===== src/rtl/sample_packer.sv =====
// sample_packer: samples probe inputs at a programmable rate and packs 16/8/4/2-channel samples into OUT_W-bit FIFO words.
// Latency: a probe value before edge n appears with sample_data_avail at edge n+2 (16ch, divider=0); +1 edge with TRIGGER_EN.
// Backpressure: fifo_full when a word completes drops that word, sets sticky overflow and parks in OVF until enable is cycled.
// Optional: define TRIGGER_EN to add an ARMED state that waits for a masked probe match (trig_mask, trig_value, armed).
module sample_packer #(
  parameter int PROBE_W = 16,
  parameter int OUT_W   = 16,
  parameter int DIV_W   = 16,
  parameter int CNT_W   = 32
) (
  input  logic               clk,
  input  logic               rst,
  input  logic               enable,
  input  logic [1:0]         chan_mode,
  input  logic [DIV_W-1:0]   divider,
  input  logic [PROBE_W-1:0] probe,
  input  logic               fifo_full,
`ifdef TRIGGER_EN
  input  logic [PROBE_W-1:0] trig_mask,
  input  logic [PROBE_W-1:0] trig_value,
  output logic               armed,
`endif
  output logic [OUT_W-1:0]   sample_data,
  output logic               sample_data_avail,
  output logic               overflow,
  output logic               running,
  output logic [CNT_W-1:0]   word_count
);

  // Lane index must reach OUT_W/2-1 (2-channel mode).
  localparam int LANE_W = $clog2(OUT_W);

  localparam logic [1:0] S_IDLE  = 2'd0;
  localparam logic [1:0] S_RUN   = 2'd1;
  localparam logic [1:0] S_OVF   = 2'd2;
`ifdef TRIGGER_EN
  localparam logic [1:0] S_ARMED = 2'd3;
`endif

  logic [1:0]         state_q, state_d;
  logic [PROBE_W-1:0] probe_q;
  logic [1:0]         mode_q, mode_d;
  logic [DIV_W-1:0]   div_q, div_d;
  logic [DIV_W-1:0]   div_cnt_q, div_cnt_d;
  logic [LANE_W-1:0]  lane_q, lane_d;
  logic [OUT_W-1:0]   pack_q, pack_d;
  logic               complete_q, complete_d;
  logic [OUT_W-1:0]   data_q, data_d;
  logic               avail_q, avail_d;
  logic               ovf_q, ovf_d;
  logic [CNT_W-1:0]   cnt_q, cnt_d;

  logic [15:0]        src;
  logic [3:0]         chmask;
  logic [2:0]         shift;
  logic [LANE_W-1:0]  last_lane;
  logic               sample_now;
  logic               push;
  logic               push_ok;
  logic               push_drop;

`ifdef TRIGGER_EN
  // One extra probe delay so the sample that matched the trigger in ARMED
  // is the first sample packed in RUN.
  logic [15:0]        samp_q;
  logic               trig_hit;
  assign trig_hit = ((probe_q & trig_mask) == (trig_value & trig_mask));
  assign src      = samp_q;
  assign armed    = (state_q == S_ARMED);
`else
  assign src      = probe_q[15:0];
`endif

  // Channel count C = 16>>mode: mask selects probe bit, shift maps word bit to lane.
  assign chmask     = 4'hF >> mode_q;
  assign shift      = 3'd4 - {1'b0, mode_q};
  assign last_lane  = LANE_W'((OUT_W >> shift) - 1);
  assign sample_now = (state_q == S_RUN) && (div_cnt_q == '0);

  // A completed word is pushed one clock after its last sample, even if the
  // FSM has just left RUN for IDLE; OVF suppresses any further push.
  assign push      = complete_q && (state_q != S_OVF);
  assign push_ok   = push && !fifo_full;
  assign push_drop = push && fifo_full;

  // Next-state logic: sampling/packing, push and overflow, FSM transitions.
  always_comb begin
    state_d    = state_q;
    mode_d     = mode_q;
    div_d      = div_q;
    div_cnt_d  = div_cnt_q;
    lane_d     = lane_q;
    pack_d     = pack_q;
    complete_d = 1'b0;
    data_d     = data_q;
    avail_d    = 1'b0;
    ovf_d      = ovf_q;
    cnt_d      = cnt_q;

    if (sample_now) begin
      for (int i = 0; i < OUT_W; i++) begin
        if (LANE_W'(i >> shift) == lane_q) pack_d[i] = src[4'(i) & chmask];
      end
      complete_d = (lane_q == last_lane);
      lane_d     = (lane_q == last_lane) ? '0 : lane_q + 1'b1;
    end

    if (state_q == S_RUN) div_cnt_d = (div_cnt_q == div_q) ? '0 : div_cnt_q + 1'b1;

    if (push_ok) begin
      data_d  = pack_q;
      avail_d = 1'b1;
      cnt_d   = cnt_q + 1'b1;
    end
    if (push_drop) ovf_d = 1'b1;

    case (state_q)
      S_IDLE: begin
        if (enable) begin
          mode_d    = chan_mode;
          div_d     = divider;
          div_cnt_d = '0;
          lane_d    = '0;
          cnt_d     = '0;
          ovf_d     = 1'b0;
`ifdef TRIGGER_EN
          state_d   = S_ARMED;
`else
          state_d   = S_RUN;
`endif
        end
      end
`ifdef TRIGGER_EN
      S_ARMED: begin
        if (!enable)       state_d = S_IDLE;
        else if (trig_hit) state_d = S_RUN;
      end
`endif
      S_RUN: begin
        if (!enable)        state_d = S_IDLE;
        else if (push_drop) state_d = S_OVF;
      end
      S_OVF: begin
        if (!enable) state_d = S_IDLE;
      end
      default: state_d = S_IDLE;
    endcase
  end

  // State registers; everything clears asynchronously on rst low.
  always_ff @(posedge clk or negedge rst) begin
    if (!rst) begin
      state_q    <= S_IDLE;
      probe_q    <= '0;
      mode_q     <= '0;
      div_q      <= '0;
      div_cnt_q  <= '0;
      lane_q     <= '0;
      pack_q     <= '0;
      complete_q <= 1'b0;
      data_q     <= '0;
      avail_q    <= 1'b0;
      ovf_q      <= 1'b0;
      cnt_q      <= '0;
`ifdef TRIGGER_EN
      samp_q     <= '0;
`endif
    end else begin
      state_q    <= state_d;
      probe_q    <= probe;
      mode_q     <= mode_d;
      div_q      <= div_d;
      div_cnt_q  <= div_cnt_d;
      lane_q     <= lane_d;
      pack_q     <= pack_d;
      complete_q <= complete_d;
      data_q     <= data_d;
      avail_q    <= avail_d;
      ovf_q      <= ovf_d;
      cnt_q      <= cnt_d;
`ifdef TRIGGER_EN
      samp_q     <= probe_q[15:0];
`endif
    end
  end

  assign sample_data       = data_q;
  assign sample_data_avail = avail_q;
  assign overflow          = ovf_q;
  assign running           = (state_q == S_RUN);
  assign word_count        = cnt_q;

endmodule


===== config.mk =====
export PLATFORM = ihp-sg13g2
export DESIGN_NAME = sample_packer
export DESIGN_NICKNAME = d
export VERILOG_FILES = /design/src/rtl/sample_packer.sv
export SDC_FILE = /design/constraint.sdc
export NUM_CORES = 1
export LEC_CHECK = 0
export BUFFER_PORTS_ARGS = -buffer_cell sg13g2_buf_4
export CELL_PAD_IN_SITES_DETAIL_PLACEMENT = 1
export CELL_PAD_IN_SITES_GLOBAL_PLACEMENT = 2
export CORE_ASPECT_RATIO = 0.7
export CORE_MARGIN = 25
export CORE_UTILIZATION = 40
export CTS_CLUSTER_DIAMETER = 200
export DETAILED_ROUTE_END_ITERATION = 7
export PLACE_DENSITY_LB_ADDON = 0.1
export SLEW_MARGIN = 20
export SYNTH_ARGS = -nofsm -noshare
export SYNTH_HDL_FRONTEND = slang
export SYNTH_SLANG_ARGS = --single-unit

===== constraint.sdc =====
create_clock -name clk -period 1.3 [get_ports clk]
set_input_delay 0.26 -clock clk [delete_from_list [all_inputs] [get_ports clk]]
set_output_delay 0.26 -clock clk [all_outputs]
set_load 0.03 [all_outputs]

==> results of run 1 <==
## cell usage after synthesis
master    number
dfrbpq_1     123
nand3b_1       2
xor2_1        41
nor2b_1        6
or2_1          2
a21oi_1       25
inv_1         12
inv_4          1
buf_2         12
and2_1         8
nand2b_1       8
and4_1         4
nand4_1       18
nand3_1       17
or3_1         12
buf_1         13
nor2_2         1
nor3_2         3
nand2_1       31
buf_4         11
nor4_2         7
xnor2_1       19
a22oi_1        2
o21ai_1       24
nor3_1         4
nand2_2        1
nor4_1         9
buf_8          3
nor2_1        57
and3_1         4
mux2_1        56
a221oi_1       1
## kinds of logic after synthesis
kind of cell / Yosys count / synth area share, %
AO/OA/AOI/OAI: 52 / 4.470
XOR/XNOR: 60 / 8.099
buffers and inverters: 52 / 4.741
flip-flops: 123 / 56.03
multiplexers: 56 / 9.448
AND/OR/NAND/NOR: 194 / 17.21
## layout by cell type, fill, tap and decap left out, drive strengths merged
master       instances
a21oi               25
a221oi               1
a22oi                2
and2                 8
and3                 4
and4                 4
buf                264
dfrbpq             123
dlygate4sd3         16
inv                 18
mux2                56
nand2               32
nand2b               8
nand3               17
nand3b               2
nand4               18
nor2                58
nor2b                6
nor3                 7
nor4                16
o21ai               24
or2                  2
or3                 12
xnor2               19
xor2                41
## per-stage QoR
| stage | cell area (sq um) | hold slack [ps] | setup WS [ps] | setup TNS, ps |
|---|---|---|---|---|
| finish | 14700 | 68.32 | 8.628 | 0 |
| global route | 14700 | 42.59 | -117.6 | -1925 |
| CTS | 14360 | 35.39 | 1.156 | 0 |
| detailed placement | 12520 | 312.9 | -35.76 | -295.4 |
| global placement | 12520 | 309.5 | -26.88 | -138.5 |
| floorplan | 10750 | 292.2 | 46.32 | 0 |
## critical path: stages, from the launching register on
cell      delay, ps
dfrbpq_1        180
nand4_1         120
buf_2           110
nor3_2          180
nand3_1         190
buf_4           140
buf_1            80
o21ai_1          90
a21oi_1          70
## cell type report
| class | count | area (sq um) | area share (%) |
|---|---|---|---|
| clock buffers | 49 | 1504 | 10.23 |
| clock inverters | 5 | 27.22 | 0.1851 |
| inverters | 13 | 76.20 | 0.5183 |
| multi-input cells | 362 | 4315 | 29.34 |
| flip-flops and latches | 123 | 6040 | 41.08 |
| repair buffers | 231 | 2742 | 18.65 |
## path summary, 6_finish.rpt
path | start | to | slack (ps)
hold reg to reg | pack_q[15]$_DFFE_PN0P_ | sample_data[15]$_DFFE_PN0P_ | 320
min in group asynchronous | rst | pack_q[1]$_DFFE_PN0P_ | 220
setup reg to reg | word_count[10]$_DFF_PN0_ | word_count[29]$_DFF_PN0_ | 9
hold / removal | chan_mode[1] | mode_q[1]$_DFFE_PN0P_ | 70
max in group asynchronous | rst | div_cnt_q[5]$_DFF_PN0_ | 740
setup / recovery | word_count[10]$_DFF_PN0_ | word_count[29]$_DFF_PN0_ | 9
## per-layer routing
metal / vias to the layer above / share of wire, %
Metal1: 2435 / -
Metal2: 2164 / 56
Metal3: 32 / 43
Metal4: 0 / 0.73
Metal5: - / 0
## power by group through the flow
stage,registers [mW],clock network (mW),logic [mW]
floorplan,6.51,0,1.17
global placement,6.41,0,2.05
detailed placement,6.43,0,2.09
CTS,6.40,5.16,2.15
global route,6.47,5.37,2.45
finish,6.39,5.11,2.24
## timing repair
item,in CTS,in global routing
endpoints found under the hold margin,16,0
gates resized for setup,4,44
setup buffers,3,19
pin swaps,5,34
gates cloned,0,0
endpoints found under the setup margin,20,57
hold buffers,16,0
## flip-flops by register name (all words and copies together) (netlist names), 2 cells and up
| register | flops |
|---|---|
| div_cnt_q | 16 |
| div_q | 16 |
| lane_q | 4 |
| mode_q | 2 |
| pack_q | 16 |
| probe_q | 16 |
| sample_data | 16 |
| state_q | 2 |
| word_count | 32 |
==> metrics.cfg, run 1 <==
[layout]
n_fill_cell = 1552
post-route-util_pct = 56.89
final_cell_count_no_fill = 783
antenna_cells = 0
area_growth_pct = 36.73
nets = 818
layout-drive-gt1-share_pct = 28.10

[synthesis]
synth_nets = 575
synth_seq_cells = 123
syn_avg_cell_area_sq_um = 20.03
yosysTopAreaCellShare_pct = 56.03
syn-cell-area_sq_um = 10750
yosysWarnings = 1
synth_cells = 537
synth.distinct_cells = 32
yosys-top-cells-area = dfrbpq_1 56%, mux2_1 9.4%, xor2_1 5.5%
yosysSeqAreaShare_pct = 56.03
synth_top_area_cell = dfrbpq_1

[routing]
routed_via_density = 5.914
routedWlPerCell_um = 30.11
firstDrtPassIters = 4
drc = 0
wl_metal2_um = 13160
drt_iter0_markers = 166
detail-route-antenna-nets = 0
wl_metal4_um = 172
vias = 4631
wl_metal3_um = 10240
wl_um = 23580

[floorplanning]
dieArea_sq_um = 46040
die_h_um = 187.2
initial_core_util_pct = 41.61
die_x_um = 246.0
tapCellCount = 0
coreArea_sq_um = 25850
row_count = 35
io_pins = 89

[hold_path]
hold_class = input port to register
min_delay_path_depth = 3

[global_route]
grt_pass1_vias = 5050
groute.usage.overall_pct = 6.746
grt_util_metal3_pct = 10.72
grt_busiest_layer = Metal2
antenna_found_initial = 0
grt_pass1_wl_um = 35990
grt_max_degree = 17
metal2_usage_pct = 16.99
grt_use_metal4_pct = 0.03856
grt_overflow = 0

[cts]
clkTransAtPathRegs_ps = 20
cts_max_level = 5
clock_latency_ps = 360
cts_root_buffer = buf_8
numCtsBuffers = 49
cts_buffer_depth = 3
cts.sinks = 123
cts_tree = built

[power]
power_frac_clock_pct = 37.2
p_per_area_nw_per_um2 = 934.9
p_leak_nw = 755.9
p_switching_mw = 2.827
ir_drop_v = 0.01193
p_seq_share_pct = 46.5
p_comb_share_pct = 16.3
p_int_mw = 10.92
power_mw = 13.75
switching_share_pct = 20.56

[sta]
fmax_mhz = 774.4
setup_viol = 0
tightest_slew_ps = 274.3
clock_skew_ps = 9.621
slew_viol_final = 0
max_slew_margin_pct = 89.06
rsz0062_at_grt = yes
fin_crit_ps = 1291
drv_fanout = 1
finalCritPeriodShare_pct = 99.34
hold_violations = 0

[worst_setup_path]
path_max_fanout = 8
critPathLaunchType = register
critPathKind = register to register
setup.worst_path.end_class = register
worstRegToRegCells = 8
cp.arrival_ps = 1530
cp.required_ps = 1540

[placement]
dpl.hpwl_um = 17360
gp_congestion = 0.4921
post-place-cells = 692
port_buffers = 88

[status]
violations = fanout limit
outcome = finished with violations

[job]
maxCapViolCount = 0

Power figures use the tool's default switching activity.
==> inputs of run 2 (changes only) <==
--- a/config.mk
+++ b/config.mk
@@ -14,7 +14,6 @@
 export CTS_CLUSTER_DIAMETER = 200
 export DETAILED_ROUTE_END_ITERATION = 7
 export PLACE_DENSITY_LB_ADDON = 0.1
-export SLEW_MARGIN = 20
 export SYNTH_ARGS = -nofsm -noshare
 export SYNTH_HDL_FRONTEND = slang
 export SYNTH_SLANG_ARGS = --single-unit
==> constraint.sdc (replaced) <==
create_clock -name clk -period 1.3 [get_ports clk]
set_input_delay 0.26 -clock clk [delete_from_list [all_inputs] [get_ports clk]]
set_output_delay 0.26 -clock clk [all_outputs]
set_load 0.005 [all_outputs]
==> run 2 against run 1 <==
Net effect:
- the run still ends with fanout limit unresolved
- clock power about the same
- worst setup slack improved by 3.4 ps
- sequential share of layout area about the same
- utilization barely moved
- maximum frequency is 0.27% higher
- design area barely moved
- sequential power about the same
- count of clock-buffer cells in the layout stayed put
- non-clock buffer count unchanged
- total power is 1.6% lower
- critical path depth decreased by 1
- sequential cell count did not move
- largest cell class unchanged
==> metrics.cfg, run 2 (same netlist as run 1, synthesis figures left out) <==
[status]
outcome = finished with violations
violations = fanout limit

[job]
maxCapViolCount = 0  ; unchanged

[sta]
tns_ps = 0  ; unchanged
hold_violations = 0  ; unchanged
setup_viol = 0  ; unchanged
holdWs_ps = 67.59  ; -0.7307 ps
slew_viol_final = 0  ; unchanged
finalCritPeriodShare_pct = 99.07  ; -0.26 points
rsz0062_at_grt = yes
max_slew_margin_pct = 89.02  ; about the same
clock_skew_ps = 9.647  ; +0.02573 ps
fin_crit_ps = 1288  ; -3.429 ps
fmax_mhz = 776.4  ; +0.27%
drv_fanout = 1  ; unchanged
tightest_slew_ps = 275.3  ; +0.9990 ps

[floorplanning]
row_count = 35  ; unchanged
io_pins = 89  ; unchanged
initial_core_util_pct = 41.61  ; unchanged
die_h_um = 187.2  ; unchanged
die_x_um = 246.0  ; unchanged
dieArea_sq_um = 46040  ; unchanged
tapCellCount = 0  ; unchanged
coreArea_sq_um = 25850  ; unchanged

[global_route]
grt_pass1_wl_um = 35990  ; unchanged
grt_overflow = 0  ; unchanged
grt_pass1_vias = 5050  ; unchanged
grt_max_degree = 17  ; unchanged
antenna_found_initial = 0  ; unchanged
groute.usage.overall_pct = 6.746  ; unchanged

[cts]
cts_max_level = 5  ; unchanged
cts.sinks = 123  ; unchanged
cts_buffer_depth = 3  ; unchanged
clock_latency_ps = 360  ; about the same
cts_root_buffer = buf_8
numCtsBuffers = 49  ; unchanged
clkTransAtPathRegs_ps = 20  ; about the same
cts_tree = built

[routing]
drt_iter0_markers = 177  ; +6.6%
routed_via_density = 5.916  ; about the same
firstDrtPassIters = 4  ; unchanged
vias = 4632  ; +0.022%
detail-route-antenna-nets = 0  ; unchanged
routedWlPerCell_um = 30.12  ; about the same
wl_um = 23580  ; about the same
drc = 0  ; unchanged

[layout]
largest_reg_flops = 32  ; unchanged
layout-drive-gt1-share_pct = 28.10  ; unchanged
area_growth_pct = 36.68  ; about the same
antenna_cells = 0  ; unchanged
mostFrequentLayoutCells = 115 x dfrbpq_1, 99 x buf_4, 80 x buf_1
final_common_cell = dfrbpq_1
nets = 818  ; unchanged
n_fill_cell = 1552  ; unchanged
final_cell_count_no_fill = 783  ; unchanged

[worst_setup_path]
cpMostUsedCell = nor4_2
cp.arrival_ps = 1530  ; about the same
max_stage_delay_ps = 210  ; +20 ps
setup.worst_path.end_class = register
regToRegSetupSlack_ps = 10  ; about the same
crit_chain = nor4_2 -> buf_1 -> nand3_1 -> buf_2 -> nor4_2 -> nand3b_1 -> mux2_1
critPathKind = register to register
path_max_fanout = 3  ; -5
critPathLaunchType = register
rr_endpoint = pack_q[2]$_DFFE_PN0P_
timing.rr.start = div_cnt_q[0]$_DFF_PN0_
cpMaxStageDelayCell = nor4_2
critPathTopFamily = simple AND/OR/NAND/NOR gates
cp.buffers_inverters = 2  ; -1
cp.required_ps = 1540  ; about the same
worstRegToRegCells = 7  ; -1

[hold_path]
hold_class = input port to register
min_delay_path_depth = 3  ; unchanged
hp-start = chan_mode[1]
min_to = mode_q[1]$_DFFE_PN0P_

[power]
p_per_area_nw_per_um2 = 920.0  ; -1.6%
p_leak_nw = 756.1  ; about the same
ir_drop_v = 0.01198  ; +0.42%
power_mw = 13.52  ; -1.6%

[placement]
post-place-cells = 692  ; unchanged
port_buffers = 88  ; unchanged
gp_congestion = 0.4921  ; unchanged
dpl.hpwl_um = 17360  ; unchanged

-- run 2: cell count changes in the layout (fill, tap and decap cells not counted) --
cell / change
buf_2: +1
buf_4: -1
-- run 2: power by group --
group,switching [mW],internal (mW)
clock,1.46,3.65
combinational,0.831,1.19
sequential,0.316,6.07
-- run 2: cell type report --
cell class,count,area [sq um],area share (%)
multi-input cells,362,4315,29.35
inverters,13,76.20,0.5185
clock inverters,5,27.22,0.1852
repair buffers,231,2736,18.61
flip-flops and latches,123,6040,41.09
clock buffers,49,1504,10.23
-- run 2: what timing repair did --
item                       in CTS  in global routing
setup endpoints to repair      20                 57
hold buffers                   16                  0
pin swaps                       5                 34
setup buffers                   3                 19
hold endpoints to repair       16                  0
resized for setup               3                 44
-- run 2: worst max-delay path by stage --
stage,startpoint,end,slack [ps],cells past startpoint
finish,div_cnt_q[0]$_DFF_PN0_,pack_q[2]$_DFFE_PN0P_,10,7
global route,word_count[6]$_DFF_PN0_,word_count[28]$_DFF_PN0_,-120,8
CTS,word_count[4]$_DFF_PN0_,word_count[31]$_DFF_PN0_,1,7
detailed placement,div_cnt_q[12]$_DFF_PN0_,div_cnt_q[2]$_DFF_PN0_,-40,6
global placement,div_cnt_q[12]$_DFF_PN0_,div_cnt_q[2]$_DFF_PN0_,-30,6
floorplan,fifo_full,word_count[16]$_DFF_PN0_,130,6
-- run 2: metrics by stage --
step / setup slack, ps / utilization, % / area (sq um)
2_1_floorplan: 134.5 / - / 10750
3_3_place_gp: -26.88 / 48.45 / 12520
3_5_place_dp: -35.76 / 48.45 / 12520
4_1_cts: 1.156 / 55.54 / 14360
5_1_grt: -117.6 / 56.87 / 14700
6_report: 12.06 / 56.87 / 14700
-- run 2: layer usage --
metal | vias up | GRT usage, % | routed length, um
Metal1 | 2433 | - | -
Metal2 | 2162 | 16.99 | 13140
Metal3 | 37 | 10.72 | 10240
Metal4 | 0 | 0.03856 | 208
Metal5 | - | 0 | 0
-- run 2: worst reg2reg max path: cells and delay by family, from the launching register on --
family / cells / stage delay, ps
AND/OR/NAND/NOR: 4 / 600
buffers and inverters: 2 / 230
flip-flops: 1 / 180
multiplexers: 1 / 170
